This run uses the ASAP7 PDK with modified .lib files. The gates' delay, capacitance and power values were changed, so the results differ from those of the original ASAP7. The other PDK files (.lef, .gds, wire RC) are unchanged.

<file path="src/rtl/bcd_disp_pkg.sv">
// rtl/bcd_disp_pkg.sv - shared constants, scan-state encoding and segment patterns
package bcd_disp_pkg;

  localparam int NUM_DIGITS = 4;

  typedef enum logic [1:0] {
    SCAN0 = 2'd0,
    SCAN1 = 2'd1,
    SCAN2 = 2'd2,
    SCAN3 = 2'd3
  } scan_state_t;

  // Active-low segments, bit order {g,f,e,d,c,b,a}
  localparam logic [6:0] SEG_0     = 7'b1000000;
  localparam logic [6:0] SEG_1     = 7'b1111001;
  localparam logic [6:0] SEG_2     = 7'b0100100;
  localparam logic [6:0] SEG_3     = 7'b0110000;
  localparam logic [6:0] SEG_4     = 7'b0011001;
  localparam logic [6:0] SEG_5     = 7'b0010010;
  localparam logic [6:0] SEG_6     = 7'b0000010;
  localparam logic [6:0] SEG_7     = 7'b1111000;
  localparam logic [6:0] SEG_8     = 7'b0000000;
  localparam logic [6:0] SEG_9     = 7'b0010000;
  localparam logic [6:0] SEG_DASH  = 7'b0111111;
  localparam logic [6:0] SEG_BLANK = 7'b1111111;

endpackage

</file>
<file path="src/rtl/seg7_decode.sv">
// rtl/seg7_decode.sv - combinational BCD digit to active-low 7-segment decoder
module seg7_decode
  import bcd_disp_pkg::*;
(
  input  logic [3:0] digit,
  output logic [6:0] seg
);

  always_comb begin
    seg = SEG_DASH;
    case (digit)
      4'd0:    seg = SEG_0;
      4'd1:    seg = SEG_1;
      4'd2:    seg = SEG_2;
      4'd3:    seg = SEG_3;
      4'd4:    seg = SEG_4;
      4'd5:    seg = SEG_5;
      4'd6:    seg = SEG_6;
      4'd7:    seg = SEG_7;
      4'd8:    seg = SEG_8;
      4'd9:    seg = SEG_9;
      default: seg = SEG_DASH;
    endcase
  end

endmodule

</file>
<file path="src/rtl/bcd_display_mux.sv">
// rtl/bcd_display_mux.sv - four-digit multiplexed 7-segment driver with conversion pacing
module bcd_display_mux
  import bcd_disp_pkg::*;
#(
  parameter int REFRESH_DIV = 100000,
  parameter int UPDATE_DIV  = 10000000,
  parameter int BLANK_LZ    = 1
) (
  input  logic        clk,
  input  logic        reset,
  input  logic [15:0] bcd_in,
  input  logic        rdy,
  output logic        conv_en,
  output logic [3:0]  an,
  output logic [6:0]  seg,
  output logic        dp
);

  localparam int RW = $clog2(REFRESH_DIV);
  localparam int UW = $clog2(UPDATE_DIV);
  localparam logic [RW-1:0] REFRESH_LAST = RW'(REFRESH_DIV - 1);
  localparam logic [UW-1:0] UPDATE_LAST  = UW'(UPDATE_DIV - 1);

  logic [15:0]           held;
  logic [RW-1:0]         refresh_cnt;
  logic [UW-1:0]         update_cnt;
  logic [UW-1:0]         update_next;
  logic                  refresh_tc;
  scan_state_t           state;
  scan_state_t           next_state;
  logic [3:0]            cur_digit;
  logic [6:0]            dec_seg;
  logic [NUM_DIGITS-1:0] nonzero;
  logic [NUM_DIGITS-1:0] blank_vec;
  logic                  slot_blank;
  logic                  lz_en;

  assign lz_en       = (BLANK_LZ != 0);
  assign refresh_tc  = (refresh_cnt == REFRESH_LAST);
  assign update_next = (update_cnt == UPDATE_LAST) ? '0 : update_cnt + UW'(1);
  assign dp          = 1'b1;

  always_ff @(posedge clk) begin
    if (!reset) begin
      held        <= 16'h0000;
      refresh_cnt <= '0;
      update_cnt  <= '0;
      conv_en     <= 1'b0;
    end else begin
      if (rdy) held <= bcd_in;
      refresh_cnt <= refresh_tc ? '0 : refresh_cnt + RW'(1);
      update_cnt  <= update_next;
      // Registered so the pulse lines up with the cycle the counter sits at terminal count
      conv_en     <= (update_next == UPDATE_LAST);
    end
  end

  always_ff @(posedge clk) begin
    if (!reset) state <= SCAN0;
    else        state <= next_state;
  end

  always_comb begin
    next_state = state;
    if (refresh_tc) begin
      case (state)
        SCAN0:   next_state = SCAN1;
        SCAN1:   next_state = SCAN2;
        SCAN2:   next_state = SCAN3;
        SCAN3:   next_state = SCAN0;
        default: next_state = SCAN0;
      endcase
    end
  end

  always_comb begin
    cur_digit = held[3:0];
    case (state)
      SCAN0:   cur_digit = held[3:0];
      SCAN1:   cur_digit = held[7:4];
      SCAN2:   cur_digit = held[11:8];
      SCAN3:   cur_digit = held[15:12];
      default: cur_digit = held[3:0];
    endcase
  end

  // A digit is blanked only when it and every digit above it are zero; 10-15 count as nonzero
  always_comb begin
    nonzero   = '0;
    blank_vec = '0;
    for (int i = 0; i < NUM_DIGITS; i++) nonzero[i] = |held[i*4 +: 4];
    blank_vec[1] = lz_en && !(nonzero[3] || nonzero[2] || nonzero[1]);
    blank_vec[2] = lz_en && !(nonzero[3] || nonzero[2]);
    blank_vec[3] = lz_en && !nonzero[3];
  end

  assign slot_blank = blank_vec[state];

  seg7_decode u_decode (
    .digit (cur_digit),
    .seg   (dec_seg)
  );

  always_ff @(posedge clk) begin
    if (!reset) begin
      an  <= 4'b1111;
      seg <= SEG_BLANK;
    end else if (slot_blank) begin
      an  <= 4'b1111;
      seg <= SEG_BLANK;
    end else begin
      an  <= ~(4'b0001 << state);
      seg <= dec_seg;
    end
  end

endmodule

</file>
<file path="config.mk">
export PLATFORM = asap7
export DESIGN_NAME = bcd_display_mux
export DESIGN_NICKNAME = d
export VERILOG_FILES = /design/src/rtl/bcd_disp_pkg.sv /design/src/rtl/seg7_decode.sv /design/src/rtl/bcd_display_mux.sv
export SDC_FILE = /design/constraint.sdc
export NUM_CORES = 1
export LEC_CHECK = 0
export ABC_AREA = 0
export BC_NLDM_LIB_FILES = /design/modified/asap7sc7p5t_AO_RVT_FF_nldm_211120.lib /design/modified/asap7sc7p5t_INVBUF_RVT_FF_nldm_220122.lib /design/modified/asap7sc7p5t_OA_RVT_FF_nldm_211120.lib /design/modified/asap7sc7p5t_SIMPLE_RVT_FF_nldm_211120.lib /design/modified/asap7sc7p5t_SEQ_RVT_FF_nldm_220123.lib
export BUFFER_PORTS_ARGS = -buffer_cell BUFx2_ASAP7_75t_R
export CORE_ASPECT_RATIO = 2
export CORE_MARGIN = 1.2
export CORE_UTILIZATION = 57
export CORNER = BC
export DETAILED_ROUTE_END_ITERATION = 6
export PLACE_DENSITY = 0.79
export SETUP_SLACK_MARGIN = 30.0
export SYNTH_ARGS = -nofsm -noshare
export SYNTH_HDL_FRONTEND = slang
export SYNTH_SLANG_ARGS = --single-unit
</file>
<file path="constraint.sdc">
# times in ps, capacitances in fF
create_clock -name clk -period 840 [get_ports clk]
set_input_delay 84 -clock clk [delete_from_list [all_inputs] [get_ports clk]]
set_output_delay 84 -clock clk [all_outputs]
set_load 5 [all_outputs]
</file>
<file path="asap7_excerpts/config.mk">
# Excerpt of asap7/config.mk
# A value set with ?= is a default, which the design's own settings replace.
export DONT_USE_CELLS          = *x1p*_ASAP7* *xp*_ASAP7*
export DONT_USE_CELLS          += SDF* ICG*
export IO_PLACER_H             ?= M4
export IO_PLACER_V             ?= M5
export PLACE_DENSITY ?= 0.60
export MIN_ROUTING_LAYER       ?= M2
export MIN_CLK_ROUTING_LAYER   ?= M4
export MAX_ROUTING_LAYER       ?= M7
</file>
<file path="asap7_excerpts/tech.lef">
# Excerpt of asap7/lef/asap7_tech_1x_201209.lef
LAYER M1
  TYPE ROUTING ;
  DIRECTION VERTICAL ;
  PITCH 0.036 ;
  WIDTH 0.018 ;
END M1
LAYER M2
  TYPE ROUTING ;
  DIRECTION HORIZONTAL ;
  WIDTH 0.018 ;
  PITCH 0.045 0.036 ;
END M2
LAYER M3
  TYPE ROUTING ;
  DIRECTION VERTICAL ;
  PITCH 0.036 ;
  WIDTH 0.018 ;
END M3
LAYER M4
  TYPE ROUTING ;
  DIRECTION HORIZONTAL ;
  PITCH 0.048 ;
  WIDTH 0.024 ;
END M4
LAYER M5
  TYPE ROUTING ;
  DIRECTION VERTICAL ;
  PITCH 0.048 ;
  WIDTH 0.024 ;
END M5
LAYER M6
  TYPE ROUTING ;
  DIRECTION HORIZONTAL ;
  PITCH 0.064 ;
  WIDTH 0.032 ;
END M6
LAYER M7
  TYPE ROUTING ;
  DIRECTION VERTICAL ;
  PITCH 0.064 ;
  WIDTH 0.032 ;
  TYPE ROUTING ;
  DIRECTION VERTICAL ;
END M7
# Excerpt of asap7/lef/asap7sc7p5t_28_R_1x_220121a.lef
SITE asap7sc7p5t
  CLASS CORE ;
  SIZE 0.054 BY 0.270 ;
END asap7sc7p5t
</file>
<file path="asap7_excerpts/setRC.tcl">
# Excerpt of asap7/setRC.tcl
# Resistance in kohm and capacitance in fF, per um of wire. Final timing uses extracted values instead.
set_layer_rc -layer M2 -resistance 4.62311E-02 -capacitance 1.84542E-01
set_layer_rc -layer M3 -resistance 3.63251E-02 -capacitance 1.53955E-01
set_layer_rc -layer M4 -resistance 2.03083E-02 -capacitance 1.89434E-01
set_layer_rc -layer M5 -resistance 1.93005E-02 -capacitance 1.71593E-01
set_layer_rc -layer M6 -resistance 1.18619E-02 -capacitance 1.76146E-01
set_layer_rc -layer M7 -resistance 1.25311E-02 -capacitance 1.47030E-01
set_wire_rc -signal -resistance 3.23151E-02 -capacitance 1.73323E-01
set_wire_rc -clock -resistance 5.13971E-02 -capacitance 1.44549E-01
</file>
<file path="asap7_excerpts/modified/cells.lib">
/* modified .lib (not the original values) */
/* Excerpt of the modified library that the flow read. Cells: for some kinds of gate, the type with
   the most instances after synthesis of the first run. Some cells of the worst setup path after
   layout of the first run are included. Delay tables are given for some arcs of that path, cut to
   the rows and columns near its slews and loads. Further tables are examples, with their first few
   index points only. All files have the units and conditions of the first. Everything else is left
   out. */
/* /design/modified/asap7sc7p5t_AO_RVT_FF_nldm_211120.lib (modified) */
library (asap7sc7p5t_AO_RVT_FF_nldm_211120) {
  delay_model : table_lookup;
  capacitive_load_unit (1,ff);
  leakage_power_unit : "1pW";
  time_unit : "1ps";
  voltage_unit : "1V";
  nom_voltage : 0.77;
  lu_table_template (delay_template_7x7_x1) {
    variable_1 : input_net_transition;
    variable_2 : total_output_net_capacitance;
  }
  cell (AO21x1_ASAP7_75t_R) {
    area : 0.08748;
    leakage_power () {
      value : 111.541;
    }
    pin (Y) {
      direction : output;
      function : "(A1 * A2) + (B)";
      timing () {
        related_pin : "A1";
        timing_sense : positive_unate;
        timing_type : combinational;
        cell_rise (delay_template_7x7_x1) {
          index_1 ("5, 10, 20");
          index_2 ("0.72, 1.44, 2.88");
          values ( \
            "12.6747, 15.0129, 19.201", \
            "13.5772, 15.9192, 20.1017", \
            "15.0714, 17.4562, 21.6833" \
          );
        }
      }
    }
    pin (A1) {
      direction : input;
      capacitance : 0.527007;
    }
    pin (A2) {
      direction : input;
      capacitance : 0.539047;
    }
    pin (B) {
      direction : input;
      capacitance : 0.539294;
    }
  }
}
/* /design/modified/asap7sc7p5t_INVBUF_RVT_FF_nldm_220122.lib (modified) */
library (asap7sc7p5t_INVBUF_RVT_FF_nldm_211120) {
  lu_table_template (delay_template_7x7_x1) {
    variable_1 : input_net_transition;
    variable_2 : total_output_net_capacitance;
  }
  cell (BUFx2_ASAP7_75t_R) {
    area : 0.0729;
    leakage_power () {
      value : 237.452;
    }
    pin (Y) {
      direction : output;
      function : "A";
      timing () {
        related_pin : "A";
        timing_sense : positive_unate;
        timing_type : combinational;
        cell_rise (delay_template_7x7_x1) {
          index_1 ("5, 10, 20");
          index_2 ("1.44, 2.88");
          values ( \
            "13.8596, 16.3575", \
            "15.525, 18.0165", \
            "18.4763, 20.9522" \
          );
        }
      }
    }
    pin (A) {
      direction : input;
      capacitance : 0.588583;
    }
  }
  cell (INVx1_ASAP7_75t_R) {
    area : 0.04374;
    leakage_power () {
      value : 93.6085;
    }
    pin (Y) {
      direction : output;
      function : "!A";
      timing () {
        related_pin : "A";
        timing_sense : negative_unate;
        timing_type : combinational;
        cell_rise (delay_template_7x7_x1) {
          index_1 ("5, 10");
          index_2 ("0.72, 1.44");
          values ( \
            "9.06059, 12.5058", \
            "11.639, 15.4394" \
          );
        }
      }
    }
    pin (A) {
      direction : input;
      capacitance : 0.574321;
    }
  }
}
/* /design/modified/asap7sc7p5t_OA_RVT_FF_nldm_211120.lib (modified) */
library (asap7sc7p5t_OA_RVT_FF_nldm_211120) {
  lu_table_template (delay_template_7x7_x1) {
    variable_1 : input_net_transition;
    variable_2 : total_output_net_capacitance;
  }
  power_lut_template (power_template_7x7_x1) {
    variable_1 : input_transition_time;
    variable_2 : total_output_net_capacitance;
  }
  cell (OA211x2_ASAP7_75t_R) {
    area : 0.11664;
    leakage_power () {
      value : 180.187;
    }
    pin (Y) {
      direction : output;
      function : "(A1 * B * C) + (A2 * B * C)";
      timing () {
        related_pin : "A1";
        timing_sense : positive_unate;
        timing_type : combinational;
        cell_rise (delay_template_7x7_x1) {
          index_1 ("5, 10, 20");
          index_2 ("1.44, 2.88");
          values ( \
            "25.7475, 29.5839", \
            "27.6357, 31.3448", \
            "31.2711, 35.0702" \
          );
        }
      }
      internal_power () {
        related_pin : "C";
        when : "(!A1 * A2 * B)";
        rise_power (power_template_7x7_x1) {
          index_1 ("5, 10, 20");
          index_2 ("1.44, 2.88");
          values ( \
            "0.28057, 0.287905", \
            "0.277968, 0.285055", \
            "0.274739, 0.280726" \
          );
        }
      }
    }
    pin (A1) {
      direction : input;
      capacitance : 0.584459;
    }
    pin (A2) {
      direction : input;
      capacitance : 0.616053;
    }
    pin (B) {
      direction : input;
      capacitance : 0.471978;
    }
    pin (C) {
      direction : input;
      capacitance : 0.483042;
    }
  }
}
/* /design/modified/asap7sc7p5t_SIMPLE_RVT_FF_nldm_211120.lib (modified) */
library (asap7sc7p5t_SIMPLE_RVT_FF_nldm_250407) {
  lu_table_template (delay_template_7x7) {
    variable_1 : input_net_transition;
    variable_2 : total_output_net_capacitance;
  }
  power_lut_template (power_template_7x7) {
    variable_1 : input_transition_time;
    variable_2 : total_output_net_capacitance;
  }
  cell (AND3x1_ASAP7_75t_R) {
    area : 0.08748;
    cell_leakage_power : 114.778;
    leakage_power () {
      value : 114.778;
    }
    pin (Y) {
      direction : output;
      function : "(A * B * C)";
    }
    pin (A) {
      direction : input;
      capacitance : 0.496525;
    }
    pin (B) {
      direction : input;
      capacitance : 0.46546;
    }
    pin (C) {
      direction : input;
      capacitance : 0.490517;
    }
  }
  cell (AND4x1_ASAP7_75t_R) {
    area : 0.10206;
    pin (Y) {
      direction : output;
      function : "(A * B * C * D)";
      timing () {
        related_pin : "D";
        timing_sense : positive_unate;
        timing_type : combinational;
        cell_rise (delay_template_7x7) {
          index_1 ("10, 20");
          index_2 ("0.72, 1.44");
          values ( \
            "32.0995, 36.2819", \
            "33.6077, 37.7895" \
          );
        }
      }
    }
    pin (A) {
      direction : input;
      capacitance : 0.499768;
    }
    pin (B) {
      direction : input;
      capacitance : 0.466533;
    }
    pin (C) {
      direction : input;
      capacitance : 0.465204;
    }
    pin (D) {
      direction : input;
      capacitance : 0.478843;
    }
  }
  cell (NAND2x1_ASAP7_75t_R) {
    area : 0.08748;
    cell_leakage_power : 200.813;
    leakage_power () {
      value : 200.813;
    }
    pin (Y) {
      direction : output;
      function : "(!A) + (!B)";
      timing () {
        related_pin : "A";
        timing_sense : negative_unate;
        timing_type : combinational;
        cell_rise (delay_template_7x7) {
          index_1 ("5, 10, 20");
          index_2 ("0.72, 1.44, 2.88");
          values ( \
            "8.91818, 11.2208, 15.6967", \
            "10.8031, 13.1194, 17.6258", \
            "14.1384, 16.8945, 21.5786" \
          );
        }
      }
      internal_power () {
        related_pin : "B";
        rise_power (power_template_7x7) {
          index_1 ("5, 10, 20");
          index_2 ("0.72, 1.44");
          values ( \
            "0.271942, 0.29732", \
            "0.248027, 0.270045", \
            "0.239572, 0.252744" \
          );
        }
      }
    }
    pin (A) {
      direction : input;
      capacitance : 0.971082;
    }
    pin (B) {
      direction : input;
      capacitance : 0.972495;
    }
  }
  cell (NOR2x1_ASAP7_75t_R) {
    area : 0.08748;
    cell_leakage_power : 128.903;
    leakage_power () {
      value : 128.903;
    }
    pin (Y) {
      direction : output;
      function : "(!A * !B)";
      timing () {
        related_pin : "A";
        timing_sense : negative_unate;
        timing_type : combinational;
        cell_rise (delay_template_7x7) {
          index_1 ("5, 10");
          index_2 ("0.72, 1.44");
          values ( \
            "8.78647, 11.2328", \
            "10.3647, 12.8891" \
          );
        }
      }
    }
    pin (A) {
      direction : input;
      capacitance : 1.03497;
    }
    pin (B) {
      direction : input;
      capacitance : 1.04898;
    }
  }
  cell (OR3x1_ASAP7_75t_R) {
    area : 0.08748;
    cell_leakage_power : 184.201;
    leakage_power () {
      value : 184.201;
    }
    pin (Y) {
      direction : output;
      function : "(A) + (B) + (C)";
    }
    pin (A) {
      direction : input;
      capacitance : 0.594862;
    }
    pin (B) {
      direction : input;
      capacitance : 0.558;
    }
    pin (C) {
      direction : input;
      capacitance : 0.588104;
    }
  }
  cell (OR5x1_ASAP7_75t_R) {
    area : 0.11664;
    pin (Y) {
      direction : output;
      function : "(A) + (B) + (C) + (D) + (E)";
      timing () {
        related_pin : "D";
        timing_sense : positive_unate;
        timing_type : combinational;
        cell_fall (delay_template_7x7) {
          index_1 ("20, 40, 80");
          index_2 ("0.72, 1.44");
          values ( \
            "45.0268, 49.2833", \
            "48.7654, 53.0606", \
            "53.8793, 58.3076" \
          );
        }
      }
    }
    pin (A) {
      direction : input;
      capacitance : 0.516279;
    }
    pin (B) {
      direction : input;
      capacitance : 0.475455;
    }
    pin (C) {
      direction : input;
      capacitance : 0.473631;
    }
    pin (D) {
      direction : input;
      capacitance : 0.474001;
    }
    pin (E) {
      direction : input;
      capacitance : 0.511101;
    }
  }
  cell (TIEHIx1_ASAP7_75t_R) {
    area : 0.04374;
    cell_leakage_power : 2.15347;
    leakage_power () {
      value : 2.15347;
    }
    pin (H) {
      direction : output;
      function : "1";
    }
  }
  cell (XOR2x2_ASAP7_75t_R) {
    area : 0.16038;
    cell_leakage_power : 269.701;
    leakage_power () {
      value : 269.701;
    }
    pin (Y) {
      direction : output;
      function : "(A * !B) + (!A * B)";
      timing () {
        related_pin : "B";
        timing_sense : non_unate;
        timing_type : combinational;
        cell_rise (delay_template_7x7) {
          index_1 ("10, 20, 40");
          index_2 ("1.44, 2.88");
          values ( \
            "32.5019, 35.8628", \
            "36.2909, 39.6489", \
            "41.9598, 45.3028" \
          );
        }
      }
    }
    pin (A) {
      direction : input;
      capacitance : 0.716995;
    }
    pin (B) {
      direction : input;
      capacitance : 0.778853;
    }
  }
}
/* /design/modified/asap7sc7p5t_SEQ_RVT_FF_nldm_220123.lib (modified) */
library (asap7sc7p5t_SEQ_RVT_FF_nldm_220123) {
  lu_table_template (delay_template_7x7) {
    variable_1 : input_net_transition;
    variable_2 : total_output_net_capacitance;
  }
  power_lut_template (passive_power_template_7x1) {
    variable_1 : input_transition_time;
  }
  cell (DFFHQNx1_ASAP7_75t_R) {
    area : 0.2916;
    leakage_power () {
      value : 408.392;
    }
    pin (QN) {
      direction : output;
      function : "IQN";
      timing () {
        related_pin : "CLK";
        timing_sense : non_unate;
        timing_type : rising_edge;
        cell_fall (delay_template_7x7) {
          index_1 ("5, 10, 20");
          index_2 ("2.88, 5.76");
          values ( \
            "60.6856, 73.6212", \
            "62.9187, 75.8528", \
            "66.8752, 79.8135" \
          );
        }
      }
    }
    pin (CLK) {
      direction : input;
      capacitance : 0.475029;
      internal_power () {
        when : "(!D * !QN)";
        fall_power (passive_power_template_7x1) {
          index_1 ("5, 10");
          values ( \
            "0.846728, 0.839893" \
          );
        }
      }
    }
    pin (D) {
      direction : input;
      capacitance : 0.565429;
    }
    ff (IQN,IQNN) {
      clocked_on : "CLK";
      next_state : "!D";
    }
  }
}
</file>
(results with the modified .lib)
Yosys cells after proc, flatten, opt, wreduce, memory -nomap -nowiden. Memory sizes are Yosys's and may differ from the RTL's. A register that Yosys moved wholly into a read port is not among the register bits. Cells that the tools add are included.

Memory bits (read-only): 112. Memories kept: 1. Bits in registers: 64. Output and inout bits: 13. Word-level logic and storage cells: 35.

$add $sub $neg: 2. Muxes and demuxes: 5. Reduce and logical (&&, ||, !) cells: 11. Bitwise gates (word level): 2. Magnitude comparators: 1. Shift operators: 1. Equal/unequal tests: 6.

Memories: (name not given) (depth 16, width 7, read ports 1, clocked after Yosys merged registers in 1, wr ports 0, line seg7_decode.sv:11) `case (digit)`.

Operator list (number): $eq 24x24->1 const B (2); $add 24x1->24 const B (1); $mux 24 (1); $add 17x1->17 const B (1); $eq 17x17->1 const B (1); $pmux 4 s4 (1); $reduce_or 4->1 (3); $pmux 2 s4 (1); $eq 2x2->1 const B (2); $not 4->4 (1); $reduce_or 2->1 (2); $shl 1x2->4 const A (1); $logic_not 1->1 (3); $lt 2x3->1 const B (1); $bmux 1 s2 (1); $eq 2x1->1 const B (1); $logic_not 2->1 (1); $logic_or 1x1->1 (2); $mux 1 (1); $not 1->1 (1).

Depth between registers and ports, before layout. Gate-level depths: netlist of the first run.

Depth in word-level cells: 7. Depth in mapped cells: 8. Mapped depth without buffers: 6.

By module. From an unflattened synthesis of the first run, not the netlist that was laid out.

Cell total of the unflattened synthesis: 365. Area total of the unflattened synthesis: 48.158 um^2.

By module, submodules not included: bcd_display_mux (times used 1, area an instance 45.840 um^2, sequential area each 20.704 um^2, cells an instance 339); seg7_decode (times used 1, area an instance 2.318 um^2, sequential area each 0.000 um^2, cells an instance 26).

Worst setup path before layout of the first run. OpenSTA, ideal clock, no wires.

Path type: reg-to-reg. From: register update_cnt[0]. To: register conv_en. Arrival: 324.3 ps. Setup slack: 494.8 ps. Stages on the path, launching flop included: 8. Period minus slack after synthesis: 345.2 ps. Setup time: 20.9 ps. Required time: 819.1 ps. Path through: DFFHQNx1 > OR5x1 > OR4x1 > BUFx2 > OR5x1 > XOR2x2 > AND4x1 > AND4x1.

Word-level cells in the longest chain between the ends: 3.

Ends and longest elaborated chain: start, declared (line bcd_display_mux.sv:26) `logic [UW-1:0] update_cnt;`; start signal, assigned (line bcd_display_mux.sv:52) `update_cnt <= update_next;`; $add 24x1->24 or $eq 24x24->1 (tied branches) (line bcd_display_mux.sv:40) `assign update_next = (update_cnt == UPDATE_LAST) ? '0 : update_cnt + UW'(1);`; $mux 24 (*) (line bcd_display_mux.sv:40); $eq 24x24->1 (*) (line bcd_display_mux.sv:54) `conv_en <= (update_next == UPDATE_LAST);`; end signal, assigned (line bcd_display_mux.sv:54); end, declared (line bcd_display_mux.sv:13) `output logic conv_en,`.

Mark *: on every way between the ends. The rest lies on a longest branch, timed or not. A chain may end at the register's enable or synchronous reset.

Final worst setup path of the first run. Ends and elaborated chain as after synthesis.

The excerpt's cells in the synthesized netlist of the first run.
Cells by type: DFFHQNx1 (number 71, area of all instances 20.704 um^2); NAND2x1 (number 38, area of all instances 3.324 um^2); INVx1 (number 35, area of all instances 1.531 um^2); AND3x1 (number 29, area of all instances 2.537 um^2); OA211x2 (number 22, area of all instances 2.566 um^2); OR3x1 (number 14, area of all instances 1.225 um^2); BUFx2 (number 14, area of all instances 1.021 um^2); AO21x1 (number 12, area of all instances 1.050 um^2); NOR2x1 (number 12, area of all instances 1.050 um^2); XOR2x2 (number 10, area of all instances 1.604 um^2); AND4x1 (number 10, area of all instances 1.021 um^2); OR5x1 (number 7, area of all instances 0.816 um^2); TIEHIx1 (number 1, area of all instances 0.044 um^2); types not in the excerpt (14) (number 73, area of all instances 8.121 um^2); total (number 348, area of all instances 46.612 um^2).

Worst setup path after layout of the first run, arc by arc. With extracted wires. A load is pins plus wire; the timer also models wire resistance, so a delay can differ from the table's value at that load.

Path type: reg-to-reg. Launch clock arrival: 49.5 ps.

Arcs: DFFHQNx1 (pins CLK to QN, transitions rise to fall, wire delay to the input 0.0 ps, input transition 16.1 ps, fanout 7, load capacitance 5.17 fF, cell delay 75.5 ps); OR5x1 (pins A to Y, transitions fall to fall, wire delay to the input 0.2 ps, input transition 53.9 ps, fanout 4, load capacitance 2.91 fF, cell delay 59.4 ps); OR4x1 (pins B to Y, transitions fall to fall, wire delay to the input 0.1 ps, input transition 31.7 ps, fanout 9, load capacitance 6.75 fF, cell delay 62.8 ps); OR5x1 (pins D to Y, transitions fall to fall, wire delay to the input 1.0 ps, input transition 55.6 ps, fanout 1, load capacitance 0.93 fF, cell delay 52.0 ps); XOR2x2 (pins B to Y, transitions fall to rise, wire delay to the input 0.1 ps, input transition 17.2 ps, fanout 2, load capacitance 1.19 fF, cell delay 34.6 ps); AND4x1 (pins C to Y, transitions rise to rise, wire delay to the input 0.1 ps, input transition 10.7 ps, fanout 1, load capacitance 0.59 fF, cell delay 31.2 ps); AND4x1 (pins D to Y, transitions rise to rise, wire delay to the input 0.1 ps, input transition 15.5 ps, fanout 1, load capacitance 0.74 fF, cell delay 33.0 ps).

Arrival: 399.7 ps. Required time: 875.8 ps. Setup slack: 476.1 ps.

(results with the modified .lib)
==> impl_metrics.toml, run 1 <==
[synthesis]
avgSynthCellArea_um2 = 0.134
largest_family_of_logic_cells_by_synthesized_area = "simple AND/OR/NAND/NOR gates"
synth_adder_area_share_pct = 0
synth-xor-area-share_pct = 6.91
synthesis.nets = 367
synth_seq_cells = 71
mappedNetlistArea_um2 = 46.6
synth-compound-area-share_pct = 12.2
seq_area_frac_synth_pct = 44.4
synthDistinctLibCells = 27
synth_simple_gate_area_share_pct = 30.9
synthesis.yosys.warnings = 1
syn-instance-count = 348

[final_layout]
antenna-diode-count = 0
sequential_cell_area_in_the_final_layout_um2 = 20.7
multi_input_comb_area_um2 = 23.3
finish.cell_count_without_fillers = 471
syn_to_layout_area_delta_pct = 12.0
num-nets-final = 395
final_layout_size_suffix_gt1_share_pct = 32.2
fill_cells = 455

[setup_path]
cp-end-kind = "flip-flop"
cell_count_along_the_critical_path = 6
timing.critical_path.from_type = "flip-flop"
critical_path_required_ps = 876
crit_chain = "OR5x1, OR4x1, OR5x1, XOR2x2, AND4x1, AND4x1"
timing.setup.critical_path_class = "flip-flop to flip-flop"
path_delay_family = "simple AND/OR/NAND/NOR gates"
critical_path.max_stage_delay_ps = 75
number_of_cells_traversed_by_the_worst_register_to_register_path = 6
cp_data_arrival_time_ps = 400
cp.buffers_inverters = 0
worstPathMaxFanout = 9
cp_slowest_cell = "DFFHQNx1"

[power]
power.leakage_uw = 0.0753
power.share.sequential_pct = 55.0
netSwitchingPower_uw = 52.9
pwr-share-comb_pct = 9.2
power_density_mw_per_mm2 = 5450
peakVddDrop_mv = 1.18
power.share.clock_pct = 35.7
power_switching_share_pct = 18.6
intPower_uw = 231

[timing]
fin_setup_tns_ps = 0
timing.max_slew.rel_slack_pct = 56.1
final_max_slew_viol_count = 0
clock-skew-final_ps = 3.25
report.final.setup_viol = 0
max_freq_ghz = 2.75
fin_crit_sh_pct = 43.3
post-route-worst-setup-slack_ps = 476
finalCriticalPeriod_ps = 364
rsz0062_at_grt = "no"
max_slew.worst_pin.slew_ps = 141
timing.final.hold_violations = 0

[run_status]
outcome = "complete, no violations"

[global_route]
global_router_s_overall_resource_usage_pct = 7.27
globalRouteOverflowTotal = 0
maximum_number_of_pins_on_one_net_before_global_route_repair = 40
grt_pass1_wl_mm = 1.25
first_global_vias = 2935

[floorplanning]
core-area_um2 = 78.5
die_height_um = 15.2
chipWidth_um = 8.79
ioPinCount = 32
floorplan.die_area_um2 = 134
floorplan.initialDensity_pct = 59.4
rows = 46

[clock_tree]
insertion_delay_ps = 50
cts_max_level = 3
cts_repair_resize_count = 0
root_buffer_selected_by_cts = "BUFx4"
clk_transition_reported_paths_ps = 16
clock_path_buffers = 2
cts.repair_timing.setup_buffer_count = 0
tritoncts = "done"
cts-hold-fix-buffers = 0
clock-sinks = 71
cts-buffers-inserted = 9

[placement]
globalplace.congestion = 0.529
placement.io_buffers = 30
number_of_cells_in_the_design_after_placement = 457
hpwl_um = 566
placement.setup.worst_slack_ps = 479

[hold_path]
timing.hold.worst_path_depth = 2
hp-class = "input port to flip-flop"

[detailed_routing]
finalWirelength_um = 732
drtIter0Drc = 68
drc = 0
routed_wl_per_cell_um = 1.55
route.antenna.remaining_nets = 0
viasPerCell = 6.21
via_count = 2923
dr.pass1.iters = 3

[flow_run]
cap_violations = 0
-- worst register-to-register path: stages, from the launching register on --
cell and delay, ps:
DFFHQNx1 75, OR5x1 60, OR4x1 63, OR5x1 53
XOR2x2 35, AND4x1 31, AND4x1 33
-- synth_stat cells --
| library cell | number | area [um^2] |
|---|---|---|
| AND2x2 | 13 | 1.14 |
| AND2x4 | 1 | 0.146 |
| AND3x1 | 29 | 2.54 |
| AND4x1 | 10 | 1.02 |
| AND5x1 | 2 | 0.233 |
| AO21x1 | 12 | 1.05 |
| AO221x1 | 2 | 0.292 |
| AOI21x1 | 1 | 0.117 |
| BUFx2 | 14 | 1.02 |
| DFFHQNx1 | 71 | 20.7 |
| INVx1 | 35 | 1.53 |
| NAND2x1 | 38 | 3.32 |
| NOR2x1 | 12 | 1.05 |
| OA211x2 | 22 | 2.57 |
| OA21x2 | 5 | 0.510 |
| OAI21x1 | 10 | 1.17 |
| OR2x2 | 12 | 1.05 |
| OR2x4 | 1 | 0.117 |
| OR3x1 | 14 | 1.22 |
| OR3x4 | 2 | 0.262 |
| OR4x1 | 11 | 1.12 |
| OR4x2 | 3 | 0.350 |
| OR5x1 | 7 | 0.816 |
| TIEHIx1 | 1 | 0.0437 |
| XNOR2x1 | 1 | 0.175 |
| XNOR2x2 | 9 | 1.44 |
| XOR2x2 | 10 | 1.60 |
-- power by group through the flow --
stage | logic [uW] | registers (uW) | clock network [uW]
after global routing | 27.4 | 157 | 106
final | 26.2 | 157 | 102
after floorplan | 21.6 | 161 | 0
after CTS | 26.3 | 157 | 103
after global placement | 25.9 | 161 | 0
after detailed placement | 26.3 | 162 | 0
-- metal layers --
| layer | GRT usage (%) | share of wire, % | wire, um |
|---|---|---|---|
| M4 | 2.31 | 4.9 | 36 |
| M2 | 11.9 | 32 | 231 |
| M5 | 3.69 | 4.4 | 32 |
| M7 | 0 | 0 | 0 |
| M6 | 0 | 0 | 0 |
| M3 | 17.1 | 59 | 432 |
-- kinds of logic after synthesis --
group	Yosys count
buffers and inverters	49
AO/OA/AOI/OAI	52
AND/OR/NAND/NOR	155
XOR/XNOR	20
flip-flops	71
other	1
-- path summary, 6_finish.rpt --
check	start	end	slack (ps)
hold / removal	bcd_in[14]	held[14]	55
hold reg to reg	refresh_cnt[12]	refresh_cnt[12]	68
setup reg to reg	update_cnt[0]	conv_en	476
setup / recovery	update_cnt[0]	conv_en	476
-- stage by stage --
stage	power (uW)	hold slack [ps]	utilization [%]	area, um^2
2_1_floorplan	183	63.9	-	46.6
3_3_place_gp	187	66.0	64.4	50.5
3_5_place_dp	188	67.0	64.4	50.5
4_1_cts	285	53.1	66.5	52.2
5_1_grt	290	52.2	66.5	52.2
6_report	284	55.0	66.5	52.2
-- flip-flops by register name, indices dropped and copies added, names as in the netlist --
name,flops
update_cnt,24
seg,7
held,16
an,4
conv_en,1
refresh_cnt,17
state,2
-- cell type report --
| type | count | share of cell area, % |
|---|---|---|
| repair buffers | 31 | 4.36 |
| clock inverters | 1 | 0.0838 |
| clock buffers | 13 | 3.10 |
| inverters | 35 | 2.93 |
| well taps | 92 | 5.14 |
| multi-input cells | 227 | 44.7 |
| tie cells | 1 | 0.0838 |
| flip-flops and latches | 71 | 39.7 |
-- cell usage in the layout, fill, tap and decap left out --
cell type / n
AND2x2: 13
AND2x4: 1
AND3x1: 29
AND4x1: 10
AND5x1: 2
AO21x1: 12
AO221x1: 2
AOI21x1: 1
BUFx2: 30
BUFx3: 1
BUFx4: 9
BUFx8: 4
DFFHQNx1: 71
INVx1: 36
NAND2x1: 38
NOR2x1: 12
OA211x2: 22
OA21x2: 5
OAI21x1: 10
OR2x2: 12
OR2x4: 1
OR3x1: 14
OR3x4: 2
OR4x1: 11
OR4x2: 3
OR5x1: 7
TIEHIx1: 1
XNOR2x1: 1
XNOR2x2: 9
XOR2x2: 10
Note: power is estimated with default switching activity, not from simulation.
==> inputs of run 2 (changes only) <==
--- a/config.mk
+++ b/config.mk
@@ -5,12 +5,12 @@
 export SDC_FILE = /design/constraint.sdc
 export NUM_CORES = 1
 export LEC_CHECK = 0
-export ABC_AREA = 0
+export ABC_AREA = 1
 export BC_NLDM_LIB_FILES = /design/modified/asap7sc7p5t_AO_RVT_FF_nldm_211120.lib /design/modified/asap7sc7p5t_INVBUF_RVT_FF_nldm_220122.lib /design/modified/asap7sc7p5t_OA_RVT_FF_nldm_211120.lib /design/modified/asap7sc7p5t_SIMPLE_RVT_FF_nldm_211120.lib /design/modified/asap7sc7p5t_SEQ_RVT_FF_nldm_220123.lib
 export BUFFER_PORTS_ARGS = -buffer_cell BUFx2_ASAP7_75t_R
 export CORE_ASPECT_RATIO = 2
 export CORE_MARGIN = 1.2
-export CORE_UTILIZATION = 57
+export CORE_UTILIZATION = 55
 export CORNER = BC
 export DETAILED_ROUTE_END_ITERATION = 6
 export PLACE_DENSITY = 0.79
==> constraint.sdc (replaced) <==
# times in ps, capacitances in fF
create_clock -name clk -period 312 [get_ports clk]
set_input_delay 31.2 -clock clk [delete_from_list [all_inputs] [get_ports clk]]
set_output_delay 31.2 -clock clk [all_outputs]
set_load 5 [all_outputs]
(results with the modified .lib)
==> impl_metrics.toml, run 2 <==
[detailed_routing]
wl_m3_um = 580
routed_wl_per_cell_um = 1.53
drtIter0Drc = 40
m2Wirelength_um = 288
top_layer_used = "M5"
viasPerCell = 5.69
via_count = 3525
drc = 0
finalWirelength_um = 946
m4_length_um = 39
route.antenna.remaining_nets = 0
dr.pass1.iters = 3

[timing]
fin_crit_sh_pct = 87.6
max_freq_ghz = 3.66
timing.final.hold_violations = 0
report.final.setup_viol = 0
finalCriticalPeriod_ps = 273
rsz0062_at_grt = "no"
fin_setup_tns_ps = 0
max_slew.worst_pin.slew_ps = 71.1
clock-skew-final_ps = 3.37
worst_hold_slack_ps = 6.55
final_max_slew_viol_count = 0
timing.max_slew.rel_slack_pct = 77.8

[global_route]
first_global_vias = 3603
global_router_s_overall_resource_usage_pct = 7.72
maximum_number_of_pins_on_one_net_before_global_route_repair = 33
globalRouteOverflowTotal = 0
grt_pass1_wl_mm = 1.59

[final_layout]
top_register_by_number_of_flip_flops = "update_cnt"
post-route-cell-area_um2 = 65.4
layout.cells.most_common = "NAND2x1"
num-nets-final = 529
most-common-layout-cells = "NAND2x1, DFFHQNx1, INVx1"
antenna-diode-count = 0
max_reg_flops = 24
syn_to_layout_area_delta_pct = 14.6
final_layout_size_suffix_gt1_share_pct = 33.6
postLayoutCoreUtil_pct = 65.4
biggestRegsByFlops = "update_cnt: 24 flops, refresh_cnt: 17 flops, held: 16 flops"

[setup_path]
worstPathMaxFanout = 7
timing.critical_path.from_type = "flip-flop"
regToRegSetupSlack_ps = 39
number_of_cells_traversed_by_the_worst_register_to_register_path = 10
cp_data_arrival_time_ps = 323
critical_path_required_ps = 362
cp-end-kind = "flip-flop"
timing.setup.critical_path_class = "flip-flop to flip-flop"

[synthesis]
synthDistinctLibCells = 37
avgSynthCellArea_um2 = 0.125
synth_seq_cells = 71
synth_most_common_cell = "DFFHQNx1"
seq_area_frac_synth_pct = 36.3
synth_top_cell_area_share_pct = 36.3
synthesis.yosys.warnings = 1
synthesis.nets = 476
postSynth.topFlopCell = "DFFHQNx1"
async_reset_ff_share_pct = 0
mappedNetlistArea_um2 = 57.1
synth.largest_area_cell = "DFFHQNx1"
synth.area.top_cells = "DFFHQNx1, NAND2x1, NOR2x1, INVx1, OA21x2"
post_synth_most_frequent_cells = "DFFHQNx1, NAND2x1, INVx1, NOR2x1, OA21x2"
syn-instance-count = 457

[clock_tree]
cts_max_level = 3
tritoncts = "done"
clock_path_buffers = 2
cts-buffers-inserted = 9
insertion_delay_ps = 51
root_buffer_selected_by_cts = "BUFx4"
clock-sinks = 71
clk_transition_reported_paths_ps = 18

[power]
peakVddDrop_mv = 3.00
power_density_mw_per_mm2 = 11900
power.leakage_uw = 0.0937

[floorplanning]
core-area_um2 = 100
chipWidth_um = 9.60
die_height_um = 16.8
ioPinCount = 32
floorplan.die_area_um2 = 161
rows = 52
floorplan.initialDensity_pct = 57.1

[placement]
place_area_um2 = 61.5
hpwl_um = 759
globalplace.congestion = 0.603
placement.io_buffers = 30

[run_status]
outcome = "complete, no violations"

[hold_path]
timing.hold.worst_path_depth = 3
hp-class = "input port to flip-flop"

[flow_run]
cap_violations = 0
-- run 2: cell count changes after synthesis, sizes merged, moves of 14 or more --
cell / delta
OR4: -14
NOR2: +59
OA21: +21
OA211: -18
INV: +37
NAND2: +34
OR3: -15
-- run 2: timing repair --
item | 4_1_cts | 5_1_grt
pin swaps | 0 | 2
hold buffers | 15 | 0
hold endpoints to repair | 15 | 0
gates resized for setup | 1 | 9
setup buffers | 0 | 7
setup endpoints to repair | 2 | 11
-- run 2: layer usage --
metal,up-vias,global-route usage [%]
M7,-,0
M6,0,0
M5,0,2.79
M4,35,2.00
M3,102,19.1
M2,1870,12.8
M1,1518,-
-- run 2: layout make-up --
| cell class | count | area [um^2] |
|---|---|---|
| Multi-Input combinational cell | 299 | 31.9 |
| Sequential cell | 71 | 20.8 |
| Clock inverter | 5 | 0.700 |
| Inverter | 72 | 3.38 |
| Tie cell | 1 | 0.0437 |
| Fill cell | 526 | 34.6 |
| Tap cell | 104 | 3.03 |
| Timing Repair Buffer | 56 | 4.24 |
| Clock buffer | 11 | 1.33 |
-- run 2: cells by family (layout without fill, tap and decap cells) --
kind of cell	after synthesis	in the layout	share of synthesized area, %
flip-flops	71	71	36.3
XOR/XNOR	16	16	4.62
other	1	1	0.0766
buffers and inverters	86	144	7.99
AND/OR/NAND/NOR	203	203	36.0
AO/OA/AOI/OAI	80	80	15.0
-- run 2: worst max-delay path: stages (launching register included) --
cell and delay, ps:
DFFHQNx2 87, INVx4 25, NOR2x1 26, NAND2x1 17, NAND2x1 8, AO21x2 26, INVx2 13, NAND2x1 12
NAND2x1 13, NAND2x1 16, OR2x2 28
-- run 2: path summary, 6_finish.rpt --
| kind | startpoint | end |
|---|---|---|
| min reg2reg | refresh_cnt[14] | refresh_cnt[14] |
| min | bcd_in[9] | held[9] |
| max | state[0] | seg[1] |
| max reg2reg | state[0] | seg[1] |
-- run 2: per-stage QoR --
| stage | setup WS (ps) | instances | total power [uW] |
|---|---|---|---|
| after floorplan | 40.2 | 457 | 490 |
| after global placement | 23.7 | 581 | 505 |
| after detailed placement | 22.6 | 581 | 506 |
| after CTS | 28.7 | 612 | 780 |
| after global routing | 29.8 | 619 | 795 |
| final | 38.8 | 619 | 780 |
-- run 2: power breakdown --
group | leakage (uW) | internal, uW | switching, uW | total (uW)
Sequential | 0.0315 | 410 | 6.34 | 416
Clock | 0.00399 | 155 | 126 | 281
Combinational | 0.0582 | 44.0 | 38.6 | 82.6
Total | 0.0937 | 609 | 171 | 780
==> inputs of run 3 (changes only) <==
--- a/config.mk
+++ b/config.mk
@@ -14,7 +14,7 @@
 export CORNER = BC
 export DETAILED_ROUTE_END_ITERATION = 6
 export PLACE_DENSITY = 0.79
-export SETUP_SLACK_MARGIN = 30.0
+export SETUP_SLACK_MARGIN = 40.0
 export SYNTH_ARGS = -nofsm -noshare
 export SYNTH_HDL_FRONTEND = slang
 export SYNTH_SLANG_ARGS = --single-unit
(results with the modified .lib)
==> impl_metrics.toml, run 3 (same netlist as run 2, synthesis figures left out) <==
[final_layout]
biggestRegsByFlops = "update_cnt: 24 flops, refresh_cnt: 17 flops, held: 16 flops"
final_layout_size_suffix_gt1_share_pct = 37.1
fill_cells = 522
postLayoutCoreUtil_pct = 66.8
antenna-diode-count = 0
syn_to_layout_area_delta_pct = 17.1
num-nets-final = 542
top_register_by_number_of_flip_flops = "update_cnt"
max_reg_flops = 24
layout.cells.most_common = "NAND2x1"
most-common-layout-cells = "NAND2x1, DFFHQNx1, INVx1"

[timing]
final_max_slew_viol_count = 0
clock-skew-final_ps = 3.32
max_freq_ghz = 3.77
timing.max_slew.rel_slack_pct = 77.7
fin_setup_tns_ps = 0
max_slew.worst_pin.slew_ps = 71.4
fin_crit_sh_pct = 84.9
report.final.setup_viol = 0
rsz0062_at_grt = "yes"
timing.final.hold_violations = 0
finalCriticalPeriod_ps = 265

[setup_path]
timing.rr.end = "conv_en"
timing.critical_path.from_type = "flip-flop"
worstPathMaxFanout = 4
cp_slowest_cell = "DFFHQNx1"
r2r_start = "update_cnt[4]"
timing.setup.critical_path_class = "flip-flop to flip-flop"
critical_path_required_ps = 350
regToRegSetupSlack_ps = 47
cp-end-kind = "flip-flop"
crit_chain = "NOR2x1, NAND2x1, BUFx3, NOR2x2, NAND2x1, XOR2x2, NAND3x1, NOR2x1, NAND3x1, NOR2x2"
number_of_cells_traversed_by_the_worst_register_to_register_path = 10
critical_path.max_stage_delay_ps = 73
cp_data_arrival_time_ps = 303

[run_status]
outcome = "complete, no violations"

[power]
power.share.clock_pct = 36.1
power_density_mw_per_mm2 = 11700
power.leakage_uw = 0.0997
netSwitchingPower_uw = 172
pwr-share-comb_pct = 10.7
power.share.sequential_pct = 53.2
peakVddDrop_mv = 3.05
power_switching_share_pct = 22.0
intPower_uw = 609

[detailed_routing]
drc = 0
top_layer_used = "M5"
drtIter0Drc = 38
finalWirelength_um = 979
via_count = 3636
dr.pass1.iters = 2
m4_length_um = 38
routed_wl_per_cell_um = 1.55
viasPerCell = 5.75
wl_m3_um = 605
m2Wirelength_um = 297
route.antenna.remaining_nets = 0

[placement]
globalplace.congestion = 0.603
hpwl_um = 759
placement.io_buffers = 30

[clock_tree]
clock-sinks = 71
cts-buffers-inserted = 9
clk_transition_reported_paths_ps = 19
clock_path_buffers = 2
cts_max_level = 3
insertion_delay_ps = 51
root_buffer_selected_by_cts = "BUFx4"
tritoncts = "done"

[floorplanning]
ioPinCount = 32
floorplan.initialDensity_pct = 57.1
floorplan.die_area_um2 = 161
chipWidth_um = 9.60
die_height_um = 16.8
core-area_um2 = 100
rows = 52

[global_route]
maximum_number_of_pins_on_one_net_before_global_route_repair = 33
grt_pass1_wl_mm = 1.61
global_router_s_overall_resource_usage_pct = 7.81
globalRouteOverflowTotal = 0
first_global_vias = 3647

[hold_path]
hold_path_startpoint = "bcd_in[9]"
holdPathEnd = "held[9]"
hp-class = "input port to flip-flop"
timing.hold.worst_path_depth = 3

[flow_run]
cap_violations = 0
==> run 3: per-stage QoR <==
step	total power [uW]	worst slack (ps)	std cells	area [um^2]	hold WS [ps]
floorplan	490	40.2	457	57.1	36.9
global placement	505	23.7	581	61.5	50.0
detailed placement	506	22.6	581	61.5	50.1
CTS	782	40.5	619	65.4	4.95
global route	795	36.9	632	66.8	4.13
finish	781	47.1	632	66.8	6.53
==> run 3: what timing repair did <==
action,CTS,global route
gates resized for setup,8,12
endpoints found under the hold margin,15,0
setup endpoints to repair,10,12
hold buffers,15,0
setup buffers,7,13
pin swaps,0,7
gates cloned,0,0
==> run 3: worst max-delay path by stage <==
stage,cells past startpoint,endpoint,slack [ps],start
after global routing,8,refresh_cnt[11],37,refresh_cnt[0]
after detailed placement,9,conv_en,23,update_cnt[6]
after global placement,9,conv_en,24,update_cnt[6]
final,10,conv_en,47,update_cnt[4]
after CTS,9,conv_en,40,update_cnt[10]
after floorplan,9,conv_en,40,update_cnt[6]
==> run 3: layout make-up <==
type	count	area, um^2	area share, %
timing repair buffer	69	5.38	8.05
multi-input combinational	299	32.1	48.0
tap	104	3.03	4.54
sequential	71	20.8	31.2
tie	1	0.0437	0.0654
clock inverter	5	0.700	1.05
inverter	72	3.43	5.13
clock buffer	11	1.33	1.98
==> run 3: worst max-delay path, delay by kind of cell, from the launching register on <==
family	cells	cell delay (ps)
DFF	1	73
and+or+nand+nor	8	121
buffers and inverters	1	19
xor gates and xnor gates	1	38
==> run 3: metal layers <==
layer  GRT usage, %  vias to the layer above
M7                0                        -
M6                0                        0
M5             2.74                        0
M4             2.00                       37
M3             19.5                      109
M2             12.8                     1946
M1                -                     1544
==> run 3: power by group through the flow <==
stage,clock network (uW),logic [uW],registers (uW)
after floorplan,0,59.8,430
after global placement,0,74.1,431
after detailed placement,0,74.9,431
after CTS,284,82.3,416
after global routing,292,87.2,416
final,282,83.6,416
